$ cat src/rtl/sync_fifo_pkg.sv
// Shared constants and sizing helpers for the QAM symbol-path FIFO.
package sync_fifo_pkg;

    localparam int QAM_DATA_W = 8;
    localparam int QAM_DEPTH  = 8;

    function automatic int addr_w(input int depth);
        return (depth > 1) ? $clog2(depth) : 1;
    endfunction

    // One extra bit so the count can represent DEPTH itself.
    function automatic int cnt_w(input int depth);
        return $clog2(depth) + 1;
    endfunction

endpackage

$ cat src/rtl/sync_fifo_storage.sv
// Register-array storage for sync_fifo_param: synchronous write, combinational read.
module sync_fifo_storage
    import sync_fifo_pkg::*;
#(
    parameter int DATA_W = QAM_DATA_W,
    parameter int DEPTH  = QAM_DEPTH,
    parameter int AW     = addr_w(DEPTH)
) (
    input  logic              clk,
    input  logic              rst_n,
    input  logic              we,
    input  logic [AW-1:0]     waddr,
    input  logic [DATA_W-1:0] wdata,
    input  logic [AW-1:0]     raddr,
    output logic [DATA_W-1:0] rdata
);

    logic [DATA_W-1:0] mem [DEPTH];

    // NOTE: the array is cleared on reset so a read after reset can never expose stale
    // symbols; this costs a reset net per flop and prevents RAM inference.
    always_ff @(posedge clk) begin
        if (!rst_n) begin
            for (int i = 0; i < DEPTH; i++) begin
                mem[i] <= '0;
            end
        end else if (we) begin
            mem[waddr] <= wdata;
        end
    end

    assign rdata = mem[raddr];

endmodule

$ cat src/rtl/sync_fifo_param.sv
// Parametrised single-clock FIFO with registered read data and occupancy flags.
// Define SYNC_FIFO_ERR_EN to build the sticky wr_err/rd_err ports and logic.
module sync_fifo_param
    import sync_fifo_pkg::*;
#(
    parameter int DATA_W   = QAM_DATA_W,
    parameter int DEPTH    = QAM_DEPTH,
    parameter int AF_LEVEL = DEPTH - 2,
    parameter int AE_LEVEL = 2
) (
    input  logic                     clk,
    input  logic                     rst_n,
    input  logic                     wr_en,
    input  logic [DATA_W-1:0]        wr_data,
    input  logic                     rd_en,
    output logic [DATA_W-1:0]        rd_data,
    output logic                     rd_valid,
    output logic                     full,
    output logic                     empty,
    output logic                     almost_full,
    output logic                     almost_empty,
    output logic [cnt_w(DEPTH)-1:0]  count
`ifdef SYNC_FIFO_ERR_EN
    ,
    output logic                     wr_err,
    output logic                     rd_err
`endif
);

    localparam int AW = addr_w(DEPTH);
    localparam int CW = cnt_w(DEPTH);

    logic [AW-1:0]     wr_ptr;
    logic [AW-1:0]     rd_ptr;
    logic [CW-1:0]     count_nxt;
    logic [DATA_W-1:0] mem_rdata;
    logic              wr_ok;
    logic              rd_ok;

    // Full gates writes and empty gates reads, which resolves both same-cycle corner cases.
    assign wr_ok = wr_en && !full;
    assign rd_ok = rd_en && !empty;

    sync_fifo_storage #(
        .DATA_W (DATA_W),
        .DEPTH  (DEPTH),
        .AW     (AW)
    ) u_storage (
        .clk   (clk),
        .rst_n (rst_n),
        .we    (wr_ok),
        .waddr (wr_ptr),
        .wdata (wr_data),
        .raddr (rd_ptr),
        .rdata (mem_rdata)
    );

    // NOTE: count_nxt gets its default before the case so no path leaves it unassigned,
    // which would otherwise infer a latch.
    always_comb begin
        count_nxt = count;
        case ({wr_ok, rd_ok})
            2'b10:   count_nxt = count + CW'(1);
            2'b01:   count_nxt = count - CW'(1);
            default: count_nxt = count;
        endcase
    end

    // NOTE: all state uses non-blocking assignments so every register samples the
    // pre-edge values, independent of statement order.
    always_ff @(posedge clk) begin
        if (!rst_n) begin
            wr_ptr       <= '0;
            rd_ptr       <= '0;
            count        <= '0;
            rd_data      <= '0;
            rd_valid     <= 1'b0;
            full         <= 1'b0;
            empty        <= 1'b1;
            almost_full  <= 1'b0;
            almost_empty <= 1'b1;
        end else begin
            if (wr_ok) begin
                wr_ptr <= wr_ptr + AW'(1);
            end
            if (rd_ok) begin
                rd_data <= mem_rdata;
                rd_ptr  <= rd_ptr + AW'(1);
            end
            rd_valid     <= rd_ok;
            count        <= count_nxt;
            // Flags come from count_nxt so they change on the same edge as count.
            full         <= (count_nxt == CW'(DEPTH));
            empty        <= (count_nxt == '0);
            almost_full  <= (count_nxt >= CW'(AF_LEVEL));
            almost_empty <= (count_nxt <= CW'(AE_LEVEL));
        end
    end

`ifdef SYNC_FIFO_ERR_EN
    always_ff @(posedge clk) begin
        if (!rst_n) begin
            wr_err <= 1'b0;
            rd_err <= 1'b0;
        end else begin
            if (wr_en && full) begin
                wr_err <= 1'b1;
            end
            if (rd_en && empty) begin
                rd_err <= 1'b1;
            end
        end
    end
`endif

endmodule

$ cat config.mk
export PLATFORM = ihp-sg13g2
export DESIGN_NAME = sync_fifo_param
export DESIGN_NICKNAME = d
export VERILOG_FILES = /design/src/rtl/sync_fifo_pkg.sv /design/src/rtl/sync_fifo_storage.sv /design/src/rtl/sync_fifo_param.sv
export SDC_FILE = /design/constraint.sdc
export NUM_CORES = 1
export LEC_CHECK = 0
export ABC_AREA = 1
export BUFFER_PORTS_ARGS = -buffer_cell sg13g2_buf_2
export CORE_UTILIZATION = 50
export DETAILED_ROUTE_END_ITERATION = 10
export GPL_TIMING_DRIVEN = 1
export PLACE_DENSITY = 0.67
export SYNTH_ARGS = -nofsm -noshare
export SYNTH_HDL_FRONTEND = slang
export SYNTH_SLANG_ARGS = --single-unit
$ cat constraint.sdc
create_clock -name clk -period 2.7 [get_ports clk]
set_clock_uncertainty 0.1 [all_clocks]
set_input_delay 0.135 -clock clk [delete_from_list [all_inputs] [get_ports clk]]
set_output_delay 0.135 -clock clk [all_outputs]
set_load 0.05 [all_outputs]
$ cat ihp-sg13g2_excerpts/config.mk
# Excerpt of ihp-sg13g2/config.mk
# A value set with ?= is a default, which the design's own settings replace.
export DONT_USE_CELLS += \
sg13g2_lgcp_1 \
sg13g2_sighold \
sg13g2_slgcp_1 \
sg13g2_dfrbp_2
export IO_PLACER_V ?= Metal2
export IO_PLACER_H ?= Metal3
export MIN_ROUTING_LAYER    ?= Metal2
export MAX_ROUTING_LAYER    ?= Metal5
$ cat ihp-sg13g2_excerpts/tech.lef
# Excerpt of ihp-sg13g2/lef/sg13g2_tech.lef
LAYER Metal1
  TYPE ROUTING ;
  DIRECTION HORIZONTAL ;
  PITCH 0.42 ;
  WIDTH 0.16 ;
END Metal1
LAYER Metal2
  TYPE ROUTING ;
  DIRECTION VERTICAL ;
  PITCH 0.48 ;
  WIDTH 0.20 ;
END Metal2
LAYER Metal3
  TYPE ROUTING ;
  DIRECTION HORIZONTAL ;
  PITCH 0.42 ;
  WIDTH 0.20 ;
END Metal3
LAYER Metal4
  TYPE ROUTING ;
  DIRECTION VERTICAL ;
  PITCH 0.48 ;
  WIDTH 0.20 ;
END Metal4
LAYER Metal5
  TYPE ROUTING ;
  DIRECTION HORIZONTAL ;
  PITCH 0.42 ;
  WIDTH 0.20 ;
END Metal5
# Excerpt of ihp-sg13g2/lef/sg13g2_stdcell.lef
SITE CoreSite
  CLASS CORE ;
  SIZE 0.48 BY 3.78 ;
END CoreSite
$ cat ihp-sg13g2_excerpts/setRC.tcl
# Excerpt of ihp-sg13g2/setRC.tcl
# Resistance in kohm and capacitance in pF, per um of wire. Final timing uses extracted values instead.
set_layer_rc -layer Metal2 -resistance 2.53519E-03 -capacitance 1.69121E-04
set_layer_rc -layer Metal3 -resistance 1.54329E-03 -capacitance 1.82832E-04
set_layer_rc -layer Metal4 -resistance 6.31424E-04 -capacitance 1.66454E-04
set_layer_rc -layer Metal5 -resistance 6.84051E-04 -capacitance 8.57431E-05
set_wire_rc -signal -resistance 2.07259E-03 -capacitance 1.73072E-04
set_wire_rc -clock -resistance 2.48603E-03 -capacitance 1.44812E-04
$ cat ihp-sg13g2_excerpts/cells.lib
/* Excerpt of the cell library that the flow read, with its values unchanged. It holds, for a
   selection of cell families, the type with the most total area after synthesis of run 1. Some
   cells of the worst setup path after layout of run 1 are included. Delay tables are given for some
   arcs of that path. Further tables are examples, with their first few index points only. Other
   cells, attributes and tables are omitted. */
/* ihp-sg13g2/lib/sg13g2_stdcell_typ_1p20V_25C.lib */
library (sg13g2_stdcell_typ_1p20V_25C) {
  delay_model : table_lookup;
  capacitive_load_unit (1,pf);
  leakage_power_unit : "1pW";
  time_unit : "1ns";
  voltage_unit : "1V";
  nom_temperature : 25;
  nom_voltage : 1.2;
  operating_conditions (sg13g2_stdcell_typ_1p20V_25C) {
    process : 1;
    temperature : 25;
    voltage : 1.2;
  }
  power_lut_template (POWER_7x7ds1) {
    variable_1 : input_transition_time;
    variable_2 : total_output_net_capacitance;
  }
  lu_table_template (TIMING_DELAY_7x7ds1) {
    variable_1 : input_net_transition;
    variable_2 : total_output_net_capacitance;
  }
  power_lut_template (passive_POWER_7x1ds1) {
    variable_1 : input_transition_time;
  }
  cell (sg13g2_a21oi_1) {
    area : 9.072;
    cell_leakage_power : 114.477;
    pin (Y) {
      direction : "output";
      function : "!((A1*A2)+B1)";
    }
    pin (A1) {
      direction : "input";
      capacitance : 0.00301392;
    }
    pin (A2) {
      direction : "input";
      capacitance : 0.00304949;
    }
    pin (B1) {
      direction : "input";
      capacitance : 0.00287829;
    }
  }
  cell (sg13g2_dfrbpq_1) {
    area : 48.9888;
    cell_leakage_power : 510.516;
    pin (Q) {
      direction : "output";
      function : "IQ";
    }
    pin (CLK) {
      direction : "input";
      capacitance : 0.00276968;
      internal_power () {
        rise_power (passive_POWER_7x1ds1) {
          index_1 ("0.0186, 0.0966");
          values ( \
            "0.0110468, 0.0106605" \
          );
        }
      }
    }
    pin (D) {
      direction : "input";
      capacitance : 0.00141962;
    }
    pin (RESET_B) {
      direction : "input";
      capacitance : 0.00508666;
    }
    ff (IQ,IQN) {
      clear : "RESET_B'";
      clocked_on : "CLK";
      next_state : "D";
    }
  }
  cell (sg13g2_inv_1) {
    area : 5.4432;
    pin (Y) {
      direction : "output";
      function : "!(A)";
      timing () {
        related_pin : "A";
        timing_sense : negative_unate;
        timing_type : combinational;
        cell_rise (TIMING_DELAY_7x7ds1) {
          index_1 ("0.0186, 0.0966, 0.174, 0.3294, 0.6408, 1.263, 2.5074");
          index_2 ("0.001, 0.0234, 0.039, 0.0648, 0.108, 0.18, 0.3");
          values ( \
            "0.0205647, 0.0848969, 0.128137, 0.199515, 0.318905, 0.518173, 0.849492", \
            "0.0398334, 0.127379, 0.172342, 0.243951, 0.363448, 0.563548, 0.894211", \
            "0.0494593, 0.16103, 0.211237, 0.285953, 0.405855, 0.604919, 0.93662", \
            "0.06145, 0.213087, 0.276414, 0.363301, 0.491278, 0.693125, 1.02497", \
            "0.0755205, 0.288689, 0.374069, 0.487653, 0.64212, 0.86334, 1.20383", \
            "0.0904964, 0.386189, 0.508826, 0.663145, 0.869187, 1.1435, 1.52963", \
            "0.103076, 0.507299, 0.680755, 0.904929, 1.19043, 1.56201, 2.05537" \
          );
        }
      }
    }
    pin (A) {
      direction : "input";
      capacitance : 0.00286745;
    }
  }
  cell (sg13g2_nand2_1) {
    area : 7.2576;
    cell_leakage_power : 81.2456;
    pin (Y) {
      direction : "output";
      function : "!(A*B)";
      timing () {
        related_pin : "A";
        timing_sense : negative_unate;
        timing_type : combinational;
        cell_fall (TIMING_DELAY_7x7ds1) {
          index_1 ("0.0186, 0.0966, 0.174, 0.3294, 0.6408, 1.263, 2.5074");
          index_2 ("0.001, 0.0234, 0.039, 0.0648, 0.108, 0.18, 0.3");
          values ( \
            "0.0301493, 0.124142, 0.187883, 0.29313, 0.469409, 0.762919, 1.25192", \
            "0.0529312, 0.165599, 0.230177, 0.335584, 0.511926, 0.805905, 1.2946", \
            "0.0657727, 0.201198, 0.27019, 0.377409, 0.55381, 0.84744, 1.33675", \
            "0.083334, 0.257155, 0.338092, 0.455491, 0.636576, 0.930417, 1.41947", \
            "0.108238, 0.339725, 0.442995, 0.58445, 0.789091, 1.09727, 1.58804", \
            "0.142924, 0.458353, 0.594399, 0.778627, 1.03151, 1.38982, 1.91688", \
            "0.191579, 0.617376, 0.80621, 1.05328, 1.38733, 1.84044, 2.47157" \
          );
        }
      }
      internal_power () {
        related_pin : "B";
        rise_power (POWER_7x7ds1) {
          index_1 ("0.0186, 0.0966");
          index_2 ("0.001, 0.0234");
          values ( \
            "0.00191815, 0.00206323", \
            "0.00176814, 0.00192937" \
          );
        }
      }
    }
    pin (A) {
      direction : "input";
      capacitance : 0.00288593;
    }
    pin (B) {
      direction : "input";
      capacitance : 0.00297812;
    }
  }
  cell (sg13g2_nor2_1) {
    area : 7.2576;
    cell_leakage_power : 82.9235;
    pin (Y) {
      direction : "output";
      function : "!(A+B)";
    }
    pin (A) {
      direction : "input";
      capacitance : 0.00304068;
    }
    pin (B) {
      direction : "input";
      capacitance : 0.00291906;
    }
  }
  cell (sg13g2_nor3_1) {
    area : 9.072;
    pin (Y) {
      direction : "output";
      function : "!(A+B+C)";
      timing () {
        related_pin : "C";
        timing_sense : negative_unate;
        timing_type : combinational;
        cell_rise (TIMING_DELAY_7x7ds1) {
          index_1 ("0.0186, 0.0966, 0.174, 0.3294, 0.6408, 1.263, 2.5074");
          index_2 ("0.001, 0.0234, 0.039, 0.0648, 0.108, 0.18, 0.3");
          values ( \
            "0.05497, 0.255903, 0.392517, 0.618077, 0.995398, 1.62475, 2.67217", \
            "0.079928, 0.28532, 0.42247, 0.648649, 1.02742, 1.6559, 2.70405", \
            "0.0963977, 0.315647, 0.452484, 0.678887, 1.0568, 1.68655, 2.73439", \
            "0.11943, 0.375461, 0.516709, 0.74326, 1.12112, 1.75048, 2.79877", \
            "0.152682, 0.473243, 0.633798, 0.873176, 1.25466, 1.88333, 2.93113", \
            "0.200094, 0.611651, 0.809913, 1.09075, 1.50509, 2.14683, 3.19143", \
            "0.268871, 0.802406, 1.05985, 1.41127, 1.91209, 2.6306, 3.7215" \
          );
        }
      }
    }
    pin (A) {
      direction : "input";
      capacitance : 0.00301098;
    }
    pin (B) {
      direction : "input";
      capacitance : 0.00302226;
    }
    pin (C) {
      direction : "input";
      capacitance : 0.00289876;
    }
  }
  cell (sg13g2_o21ai_1) {
    area : 9.072;
    cell_leakage_power : 126.64;
    pin (Y) {
      direction : "output";
      function : "!((A1+A2)*B1)";
    }
    pin (A1) {
      direction : "input";
      capacitance : 0.00337155;
    }
    pin (A2) {
      direction : "input";
      capacitance : 0.0033406;
    }
    pin (B1) {
      direction : "input";
      capacitance : 0.00320963;
    }
  }
}
# Word level (Yosys, flattened, before mapping)
# Memories as Yosys holds them, arrays and structs flattened. A register that Yosys moved wholly into a read port is not among the register bits.
# Index checks and enable logic that the tools add are counted.
# totals
ramBits	64
memories	1
reg_bits	15
output_inout_bits	17
# mem_list
memory	depth	word_bits	rd	rd_clocked_by_memory_dff	wr	line_no	source
u_storage.mem	8	8	1	1	8	sync_fifo_storage.sv:18	logic [DATA_W-1:0] mem [DEPTH];
# classes
add_sub_neg	4
muxes	8
magnitude_cmp	2
reduce_logical	7
eq_ne	3
# op_table
op	count
8-bit 2-to-1 mux	1
4-bit case mux with 2 select lines	1
8-bit OR reduction	1
3-bit by 1-bit adder with 3-bit output, second input constant	2
1-bit 2-to-1 mux	5
4-bit by 1-bit adder with 4-bit output, second input constant	1
4-bit equality test, second input constant	1
4-bit by 3-bit >= comparator with 1-bit output, second input constant	1
4-bit by 2-bit <= comparator with 1-bit output, second input constant	1
4-bit zero test	1
4-bit by 1-bit subtractor with 4-bit output, second input constant	1
1-bit zero test	3
3-bit 2-to-1 mux	1
2-bit by 1-bit equality test with 1-bit output, second input constant	1
2-bit equality test, second input constant	1
1-bit logical AND	2

# Longest topological paths before layout
# Gate-level depths: netlist of run 1.
# depth
depth_word	7
ltp_mapped	12
mapped_depth_nobuf	11

# Modules after synthesis
# A second synthesis of run 1 with hierarchy kept.
# hier_totals
cells_unflattened	608
hier_area_um2	8480.5
# modules_own_cells
module	cells_per_inst	n_inst	area_each_um2
sync_fifo_storage	490	1	6548.2
sync_fifo_param	118	1	1932.3

# Least setup slack after synthesis of run 1
# OpenSTA, ideal clock, no wires.
# synth_path
kind	flip-flop to flip-flop
startpoint	register full
endpoint	register full
arrival_time_ns	1.048
slack_ns	1.430
path_stages_with_launch	10
path_buffers	0
synth_period_minus_slack_ns	1.270
required_time_ns	2.478
path_cell_list	dfrbpq_1 inv_1 nand2_2 nand2_2 nor2_2 a21oi_2 o21ai_1 xor2_1 nand2_1 nor2b_1
# synth_via
elab_chain_cells	5
elab_cells_between_ends	6
classes_between	eq/ne: 3; mux: 1; reduce/logical: 2
# synth_lines
element	line_no	source
start: declaration	sync_fifo_param.sv:18	output logic full,
start signal: assignment	sync_fifo_param.sv:93	full <= (count_nxt == CW'(DEPTH));
1-bit zero test *	sync_fifo_param.sv:41	assign wr_ok = wr_en && !full;
1-bit logical AND *	sync_fifo_param.sv:41	
2-bit by 1-bit equality test with 1-bit output or 2-bit equality test (tied branches)	sync_fifo_param.sv:62	case ({wr_ok, rd_ok})
4-bit case mux with 2 select lines *	sync_fifo_param.sv:62	
4-bit equality test *	sync_fifo_param.sv:93	
# Every way passes the cells marked *; elsewhere a longest branch is shown, timed or not.
# A chain may end at the register's enable or synchronous reset.

# Use of the excerpt's cells after synthesis of run 1
# synth_cells_by_type
lib_cell	count	area_um2
dfrbpq_1	87	4262.0
nand2_1	100	725.8
o21ai_1	77	698.5
a21oi_1	25	226.8
nor2_1	22	159.7
inv_1	24	130.6
nor3_1	9	81.6
types not in the excerpt (17)	103	1021.2
all cells	447	7306.3

# Cell delays on the worst setup path of the routed design of run 1
# Loads are pin plus wire capacitance. Wire resistance can move a delay away from a plain table lookup.
# layout_path_start
kind	flip-flop to flip-flop
launch_clk_at_ns	0.3325
# layout_arcs
lib_cell	pins	edge_in_out	wire_delay_in_ns	input_slew_ns	fanout	output_load_pF	cell_delay_ns	t_out_ns
dfrbpq_1	CLK->Q	rise->fall	0.0000	0.0338	2	0.0064	0.1749	0.5074
inv_1	A->Y	fall->rise	0.0000	0.0290	1	0.0072	0.0416	0.5490
nand2_2	A->Y	rise->fall	0.0000	0.0375	4	0.0315	0.1027	0.6518
nor2_1	B->Y	fall->rise	0.0009	0.1043	3	0.0124	0.1342	0.7869
nand2_1	A->Y	rise->fall	0.0001	0.1266	4	0.0156	0.1367	0.9237
nor3_1	C->Y	fall->rise	0.0001	0.1145	2	0.0255	0.3106	1.2344
inv_2	A->Y	rise->fall	0.0009	0.3440	8	0.0417	0.1877	1.4230
o21ai_1	A2->Y	fall->rise	0.0004	0.1562	1	0.0030	0.1193	1.5427
# layout_path_end
arrival_time_ns	1.5427
required_time_ns	2.8003
slack_ns	1.2576

==> impl_metrics.json, run 1 <==
{
  "synth-seq-cells": 87,
  "io-pin-count": 29,
  "crit_chain": "inv_1 -> nand2_2 -> nor2_1 -> nand2_1 -> nor3_1 -> inv_2 -> o21ai_1",
  "fillers": 789,
  "crit_slowest_cell": "sg13g2_nor3_1",
  "holdCritPathClass": "in -> reg",
  "worst_ir_drop_vdd_v": 0.00643,
  "die-area_sq_um": 24300,
  "rows": 31,
  "finalMaxSlewViolations": 0,
  "cellPowerDensity_nw_per_um2": 354,
  "number_of_clock_buffers_inserted_by_tritoncts": 17,
  "globalRouteOverflowTotal": 0,
  "per_cell_routed_wire_length_um": 23.4,
  "synth_sequential_area_ratio_pct": 58.3,
  "post-route-worst-setup-slack_ns": 1.26,
  "drt_iter0_markers": 261,
  "net_switching_fraction_of_the_power_pct": 21.0,
  "max_stage_delay_ns": 0.31,
  "cp-end-kind": "register",
  "setup-tns-final_ns": 0,
  "yosys_warns": 1,
  "initial_core_utilization_pct": 51.8,
  "drt.antenna.violating_nets": 0,
  "cts_max_level": 4,
  "crit_required_ns": 2.80,
  "global_route.usage.total_pct": 8.23,
  "final.min_clock_period_ns": 1.44,
  "share_clk_of_total_power_pct": 25.8,
  "type_of_the_worst_setup_path": "reg -> reg",
  "yosysTopAreaCellShare_pct": 58.3,
  "tritoncts": "built",
  "cts_root_buf": "sg13g2_buf_4",
  "finalSetupViolCount": 0,
  "clk_latency_ns": 0.33,
  "multi_input_area_sq_um": 2740,
  "grt_max_degree": 17,
  "count_of_unresolved_drc_violations_after_routing": 0,
  "slew_headroom_pct": 85.7,
  "seq_power_share_pct": 60.9,
  "worst_setup_hold_path_clk_slew_ns": 0.03,
  "fin_crit_sh_pct": 53.4,
  "violations": "max-fanout violations",
  "drt-vias-per-instance": 5.55,
  "power.leakage_uw": 0.371,
  "synth.area.top_cells": "sg13g2_dfrbpq_1 (58%), sg13g2_nand2_1 (9.9%), sg13g2_o21ai_1 (9.6%), sg13g2_nand3_1 (3.5%), sg13g2_nand2b_1 (3.2%)",
  "routabilityCongestion": 0.455,
  "die_boundary_height_um": 156,
  "grt_pass1_vias": 3498,
  "wire_length_of_the_first_global_routing_pass_um": 22300,
  "core_sq_um": 14100,
  "fanout_violations": 1,
  "outcome": "finished, violations left",
  "critPathMaxFanout": 8,
  "hpwl_um": 10600,
  "comb_power_share_pct": 13.3,
  "number_of_antenna_violations_at_the_first_check_in_global_routing": 0,
  "element_type_at_the_critical_path_start": "register",
  "postSynthAreaPerCell_sq_um": 16.3,
  "ctsLongestPathBuffers": 2,
  "fmax_mhz": 693,
  "area.sequential_sq_um": 4260,
  "dp_slack_ns": 1.28,
  "post_placement_cell_area_sq_um": 8210,
  "total_power_uw": 3070,
  "unrepaired_setup_endpoints_after_global_routing": "no",
  "die_w_um": 156,
  "power.net_switching_uw": 645,
  "syn_to_final_growth_pct": 18.6,
  "post_route_cells_drive_above_1_share_pct": 10.6,
  "finalHoldViolCount": 0,
  "port-buffer-count": 28,
  "maxCapViolCount": 0,
  "tap-cell-count": 0,
  "crit_arrival_ns": 1.54,
  "design_area_sq_um": 8670,
  "worst_pin_slew_ns": 0.358,
  "nets": 600,
  "clkSinkCount": 87,
  "synth_ff_type": "sg13g2_dfrbpq_1",
  "routed_via_count": 3300,
  "cts_repair_resize_count": 0,
  "synthesis.instances": 447,
  "p_int_uw": 2420,
  "post_synth_instance_area_sq_um": 7310,
  "detailedRoute.firstPassIterationCount": 4,
  "yosys.area.top_type": "sg13g2_dfrbpq_1",
  "yosys.cell_types.count": 24,
  "postRouteWirelength_um": 13900,
  "antenna_diodes": 0
}
-- cell usage after synthesis (2+ instances only) --
cell type,number
sg13g2_nor2_2,8
sg13g2_nand3_1,28
sg13g2_nor2_1,22
sg13g2_inv_1,24
sg13g2_o21ai_1,77
sg13g2_a22oi_1,8
sg13g2_buf_2,4
sg13g2_nand2b_1,26
sg13g2_nand2_2,3
sg13g2_nand2_1,100
sg13g2_buf_1,7
sg13g2_a221oi_1,2
sg13g2_xnor2_1,5
sg13g2_nor3_1,9
sg13g2_a21oi_1,25
sg13g2_dfrbpq_1,87
sg13g2_inv_2,5
-- state kept, by name (all words and copies together), names as in the netlist --
register       count
wr_ptr             3
u_storage.mem     64
empty              1
almost_full        1
rd_valid           1
full               1
almost_empty       1
rd_data            8
count              4
rd_ptr             3
-- per-layer routing --
metal,track usage [%],wire length (um)
Metal4,0,329
Metal5,0,14
Metal3,14.4,6800
Metal2,18.9,6790
-- metrics by stage --
stage	hold slack, ns	util [%]	std cells
global route	0.00284	61.4	595
CTS	0.00992	61.4	595
detailed placement	0.182	58.2	568
finish	0.00885	61.4	595
global placement	0.178	58.2	568
floorplan	0.104	-	533
-- power groups by stage --
stage	combinational (uW)	clock, uW	sequential (uW)
after floorplan	229	0	1950
after global placement	401	0	1890
after detailed placement	407	0	1890
after CTS	410	802	1870
after global routing	454	855	1870
final	409	790	1870
-- path summary, 6_finish.rpt --
check | slack [ns] | endpoint | cells after the start | from
max | 1.26 | u_storage.mem[6][3] | 7 | full
min | 0.009 | rd_data[7] | 5 | rd_en
max reg2reg | 1.26 | u_storage.mem[6][3] | 7 | full
min reg2reg | 0.19 | u_storage.mem[7][2] | 2 | u_storage.mem[7][2]
-- cell type report --
cell class | count | share of cell area, %
Clock buffer | 17 | 4.52
Clock inverter | 9 | 0.565
Inverter | 30 | 2.13
Multi-Input combinational cell | 317 | 31.6
Sequential cell | 87 | 49.2
Tie cell | 87 | 7.28
Timing Repair Buffer | 48 | 4.71
-- worst max-delay path, delay by kind of cell, from the launching register on --
kind	cells	cell delay (ns)
buffers and inverters	2	0.23
flip-flops	1	0.17
AO/OA/AOI/OAI	1	0.12
AND/OR/NAND/NOR	4	0.68
-- cells in the final DEF, fill, tap and decap left out, types with 22 or more instances in the layout --
master / instances
sg13g2_o21ai_1: 77
sg13g2_dfrbpq_1: 87
sg13g2_inv_1: 33
sg13g2_tiehi: 87
sg13g2_nor2_1: 22
sg13g2_buf_2: 28
sg13g2_nand2b_1: 26
sg13g2_a21oi_1: 25
sg13g2_nand2_1: 100
sg13g2_nand3_1: 28
-- cell families (layout without fill, tap and decap cells) --
family          count (synthesis)  count (layout)  synth area share, %
simple gates                  198             198                 21.9
xor+xnor                        6               6                 1.19
flops                          87              87                 58.3
compound gates                113             113                 14.4
buf+inv                        42             104                 4.05
other cells                     1              87               0.0993
-- what timing repair did --
action | 4_1_cts | 5_1_grt
hold endpoints to repair | 8 | 0
hold buffers | 1 | 0
setup buffers | 0 | 0
setup endpoints to repair | 0 | 0
Note: power is estimated with default switching activity, not from simulation.
==> run 2, diff against run 1 <==
- clock period: 2.7 -> 1.45 ns (I/O delays scaled with it)
==> impl_metrics.json, run 2 (synthesized netlist as in run 1, its figures left out) <==
{
  "final.min_clock_period_ns": 1.35,
  "worst_r2r_path_depth": 8,
  "finalMaxSlewViolations": 0,
  "element_type_at_the_critical_path_start": "input port",
  "number_of_antenna_violations_at_the_first_check_in_global_routing": 0,
  "final_cell_mix": "sg13g2_nand2_1 (99), sg13g2_dfrbpq_1 (87), sg13g2_tiehi (87)",
  "dp_slack_ns": 0.112,
  "finalSetupViolCount": 0,
  "hold_path_startpoint": "wr_data[7]",
  "min_path_cells": 3,
  "worst_pin_slew_ns": 0.357,
  "commonest_non_fill_non_tap_cell_in_the_layout": "sg13g2_nand2_1",
  "cts_max_level": 4,
  "detailedRoute.firstPassIterationCount": 4,
  "antenna_diodes": 0,
  "grt_pass1_vias": 3517,
  "die_boundary_height_um": 156,
  "postRouteWirelength_um": 13900,
  "die-area_sq_um": 24300,
  "drt-vias-per-instance": 5.51,
  "worst_setup_hold_path_clk_slew_ns": 0.04,
  "core_sq_um": 14100,
  "post_placement_cell_area_sq_um": 8280,
  "hpwl_um": 10500,
  "die_w_um": 156,
  "top_regs": "u_storage.mem (64), rd_data (8), count (4)",
  "critPathMaxFanout": 6,
  "finalHoldViolCount": 0,
  "crit_arrival_ns": 1.45,
  "tritoncts": "built",
  "count_of_unresolved_drc_violations_after_routing": 0,
  "power.leakage_uw": 0.362,
  "grt_max_degree": 17,
  "wire_length_of_the_first_global_routing_pass_um": 22200,
  "cts_setup_buffers": 0,
  "place_inst": 576,
  "globalRouteOverflowTotal": 0,
  "number_of_clock_buffers_inserted_by_tritoncts": 17,
  "worst_ir_drop_vdd_v": 0.0270,
  "fin_cells": 609,
  "clk_latency_ns": 0.34,
  "tap-cell-count": 0,
  "fanout_violations": 1,
  "fmax_mhz": 742,
  "cts_root_buf": "sg13g2_buf_4",
  "drt.antenna.violating_nets": 0,
  "global_route.usage.total_pct": 8.22,
  "crit_required_ns": 1.55,
  "maxCapViolCount": 0,
  "syn_to_final_growth_pct": 21.0,
  "fin_crit_sh_pct": 92.9,
  "slew_headroom_pct": 85.7,
  "clkSinkCount": 87,
  "post_route_cells_drive_above_1_share_pct": 11.3,
  "design_area_sq_um": 8840,
  "drt_iter0_markers": 227,
  "reg2reg_slack_ns": 0.11,
  "reg2reg_from": "empty",
  "post-route-worst-setup-slack_ns": 0.103,
  "cellPowerDensity_nw_per_um2": 649,
  "port-buffer-count": 28,
  "type_of_the_worst_setup_path": "in -> reg",
  "routabilityCongestion": 0.455,
  "io-pin-count": 29,
  "initial_core_utilization_pct": 51.8,
  "r2r_end": "full",
  "nets": 614,
  "outcome": "finished, violations left",
  "routed_via_count": 3353,
  "rows": 31,
  "per_cell_routed_wire_length_um": 22.9,
  "largest_register_ffs": 64,
  "min_delay_worst_endpoint": "u_storage.mem[6][7]",
  "cp-end-kind": "register",
  "holdCritPathClass": "in -> reg",
  "ctsLongestPathBuffers": 2,
  "largest-register": "u_storage.mem",
  "violations": "max-fanout violations"
}
-- run 2: changes by cell type in the layout (fill, tap and decap cells not counted), sizes merged --
cell / before / now
dlygate4sd3: 1 / 7
buf: 64 / 72
-- run 2: worst max-delay path by stage --
stage,startpoint,slack (ns),depth (start not counted),end
global placement,rst_n,0.15,7,u_storage.mem[5][7]
detailed placement,empty,0.11,8,full
finish,rd_en,0.10,11,full
CTS,empty,0.10,8,full
global route,empty,-0.005,8,full
floorplan,full,0.18,9,full
-- run 2: critical path: stages --
cell and delay [ns]:
sg13g2_dlygate4sd3_1 0.35, sg13g2_buf_2 0.08, sg13g2_inv_2 0.03, sg13g2_nor2_2 0.16, sg13g2_nand2_2 0.17, sg13g2_nor2_2 0.10
sg13g2_a21oi_2 0.06, sg13g2_o21ai_1 0.16, sg13g2_xor2_1 0.14, sg13g2_nand2_1 0.08, sg13g2_nor2b_1 0.07
-- run 2: cell type report --
cell class	count	area, sq um
fillers	772	5280
multi-input cells	317	2750
clock inverters	9	49.0
tie cells	87	631
inverters	30	187
clock buffers	17	392
flip-flops and latches	87	4260
repair buffers	62	570
-- run 2: repair_timing --
action                                 in CTS  in global routing
endpoints found under the hold margin      27                  0
resized for setup                           0                  3
hold buffers                                7                  0
setup endpoints to repair                   0                  3
-- run 2: power breakdown --
| part | switching, uW | total (uW) | internal (uW) |
|---|---|---|---|
| Sequential | 54.9 | 3480 | 3430 |
| Combinational | 539 | 791 | 251 |
| Clock | 616 | 1470 | 850 |
-- run 2: metrics by stage --
stage	utilization (%)	setup TNS (ns)	total power, uW	hold WS [ns]
finish	62.6	0	5740	0.0111
detailed placement	58.6	0	4290	0.181
CTS	62.5	0	5770	0.0166
global route	62.6	-0.00504	5960	0.0119
floorplan	-	0	4060	0.0415
global placement	58.6	0	4280	0.176
-- run 2: routing by layer --
metal   up-vias  global-route usage, %  wire (um)
Metal1     1792                      -          -
Metal2     1480                   19.6       6850
Metal3       81                   13.9       6610
Metal4        0                 0.0188        474
Metal5        -                      0          0
==> run 3, diff against run 2 <==
- PLACE_DENSITY: 0.67 -> 0.7
- REMOVE_ABC_BUFFERS: default -> 1
- clock period: 1.45 -> 1.2 ns (I/O delays scaled with it)
==> impl_metrics.json, run 3 (synthesized netlist as in run 1, its figures left out) <==
{
  "routed_via_count": 3514,
  "crit_chain": "inv_2 -> nand2_2 -> buf_1 -> nor2_2 -> buf_2 -> nand2_2 -> nor3_2 -> nor2_2 -> buf_8 -> nand2_2 -> o21ai_1",
  "fmax_mhz": 780,
  "routabilityCongestion": 0.453,
  "commonest_non_fill_non_tap_cell_in_the_layout": "sg13g2_tiehi",
  "global_route.usage.total_pct": 8.43,
  "top_regs": "u_storage.mem (64), rd_data (8), count (4)",
  "ctsLongestPathBuffers": 2,
  "fanout_violations": 1,
  "worst_ir_drop_vdd_v": 0.00825,
  "per_cell_routed_wire_length_um": 23.3,
  "cellPowerDensity_nw_per_um2": 755,
  "die_w_um": 156,
  "slew_headroom_pct": 88.6,
  "crit_family": "simple AND/OR/NAND/NOR gates",
  "place_inst": 584,
  "largest_register_ffs": 64,
  "die_boundary_height_um": 156,
  "cp-end-kind": "register",
  "crit_arrival_ns": 1.39,
  "drt_iter0_markers": 188,
  "violations": "max-fanout violations, negative setup slack",
  "grt_max_degree": 17,
  "antenna_diodes": 0,
  "post-route-worst-setup-slack_ns": -0.0816,
  "worst_pin_slew_ns": 0.285,
  "power.leakage_uw": 0.348,
  "drt.antenna.violating_nets": 0,
  "wire_length_of_the_first_global_routing_pass_um": 22800,
  "critical_path.n_buffers_inverters": 4,
  "count_of_unresolved_drc_violations_after_routing": 0,
  "finalMaxSlewViolations": 0,
  "initial_core_utilization_pct": 51.8,
  "cts_max_level": 4,
  "tritoncts": "built",
  "fin_cells": 632,
  "nets": 637,
  "cts_root_buf": "sg13g2_buf_4",
  "critPathMaxFanout": 8,
  "utilization_pct": 66.3,
  "clk_latency_ns": 0.34,
  "detailedRoute.firstPassIterationCount": 5,
  "io-pin-count": 29,
  "clkSinkCount": 87,
  "unrepaired_setup_endpoints_after_global_routing": "yes",
  "crit_required_ns": 1.31,
  "number_of_clock_buffers_inserted_by_tritoncts": 17,
  "maxCapViolCount": 0,
  "largest-register": "u_storage.mem",
  "globalRouteOverflowTotal": 0,
  "tap-cell-count": 0,
  "rows": 31,
  "syn_to_final_growth_pct": 28.1,
  "finalSetupViolCount": 25,
  "hpwl_um": 10700,
  "holdCritPathClass": "in -> reg",
  "die-area_sq_um": 24300,
  "max_stage_delay_ns": 0.18,
  "core_sq_um": 14100,
  "post_route_cells_drive_above_1_share_pct": 21.0,
  "element_type_at_the_critical_path_start": "register",
  "number_of_antenna_violations_at_the_first_check_in_global_routing": 0,
  "fin_crit_sh_pct": 107,
  "grt_pass1_vias": 3494,
  "type_of_the_worst_setup_path": "reg -> reg",
  "port-buffer-count": 28,
  "postRouteWirelength_um": 14700,
  "finalHoldViolCount": 0,
  "outcome": "finished, violations left",
  "drt-vias-per-instance": 5.56,
  "cp_common_cell": "sg13g2_nand2_2",
  "final.min_clock_period_ns": 1.28,
  "worst_setup_hold_path_clk_slew_ns": 0.04,
  "final_cell_mix": "sg13g2_tiehi (87), sg13g2_dfrbpq_1 (84), sg13g2_nand2_1 (79)",
  "crit_slowest_cell": "sg13g2_dfrbpq_1"
}
run 3: cell types whose count changed in the layout (fill, tap and decap cells not counted), sizes merged:
| cell | before | now |
|---|---|---|
| dlygate4sd3 | 7 | 8 |
| buf | 72 | 94 |
run 3: power breakdown:
group,total [uW],switching (uW),internal [uW]
Clock,1770,745,1030
Combinational,1070,691,381
Sequential,4220,72.9,4150
Total,7060,1510,5550
run 3: tightest hold or removal path, delay by kind of cell:
| family | cells | cell delay (ns) |
|---|---|---|
| AOI/OAI and AO/OA | 1 | 0.12 |
| buffers and inverters | 2 | 0.21 |
run 3: what timing repair did:
item,CTS,global route
setup endpoints to repair,28,64
setup buffers,6,9
pin swaps,11,15
hold buffers,7,2
gates resized for setup,9,58
hold endpoints to repair,22,2
run 3: routing by layer:
metal   global-route usage, %  routed length [um]  up-vias
Metal2                   21.3                7880     1586
Metal4                      0                 501        2
Metal3                   13.3                6300       93
Metal1                      -                   -     1833
Metal5                      0                  20        -
run 3: cell type report:
| type | count | area (sq um) |
|---|---|---|
| clock buffer | 17 | 392 |
| clock inverter | 9 | 49.0 |
| fill | 723 | 4760 |
| inverter | 30 | 200 |
| multi-input combinational | 317 | 2900 |
| sequential | 87 | 4270 |
| tie | 87 | 631 |
| timing repair buffer | 85 | 916 |
run 3: path summary, 6_finish.rpt:
check        cells past startpoint  slack [ns]                start                   to
max                             11       -0.08                 full  u_storage.mem[5][2]
min                              3        0.02           wr_data[4]  u_storage.mem[6][4]
max reg2reg                     11       -0.08                 full  u_storage.mem[5][2]
min reg2reg                      2        0.19  u_storage.mem[4][4]  u_storage.mem[4][4]
run 3: metrics by stage:
step | setup WS [ns] | total power (uW) | setup TNS, ns | area, sq um | hold WS, ns
3_5_place_dp | -0.0319 | 5210 | -0.248 | 8410 | 0.165
6_report | -0.0816 | 7060 | -0.757 | 9360 | 0.0156
4_1_cts | -0.0364 | 7010 | -0.222 | 9050 | 0.0000434
2_1_floorplan | -0.247 | 4880 | -1.69 | 7820 | 0.0290
5_1_grt | -0.167 | 7330 | -4.89 | 9360 | 0.0119
3_3_place_gp | 0.00418 | 5190 | 0 | 8410 | 0.163
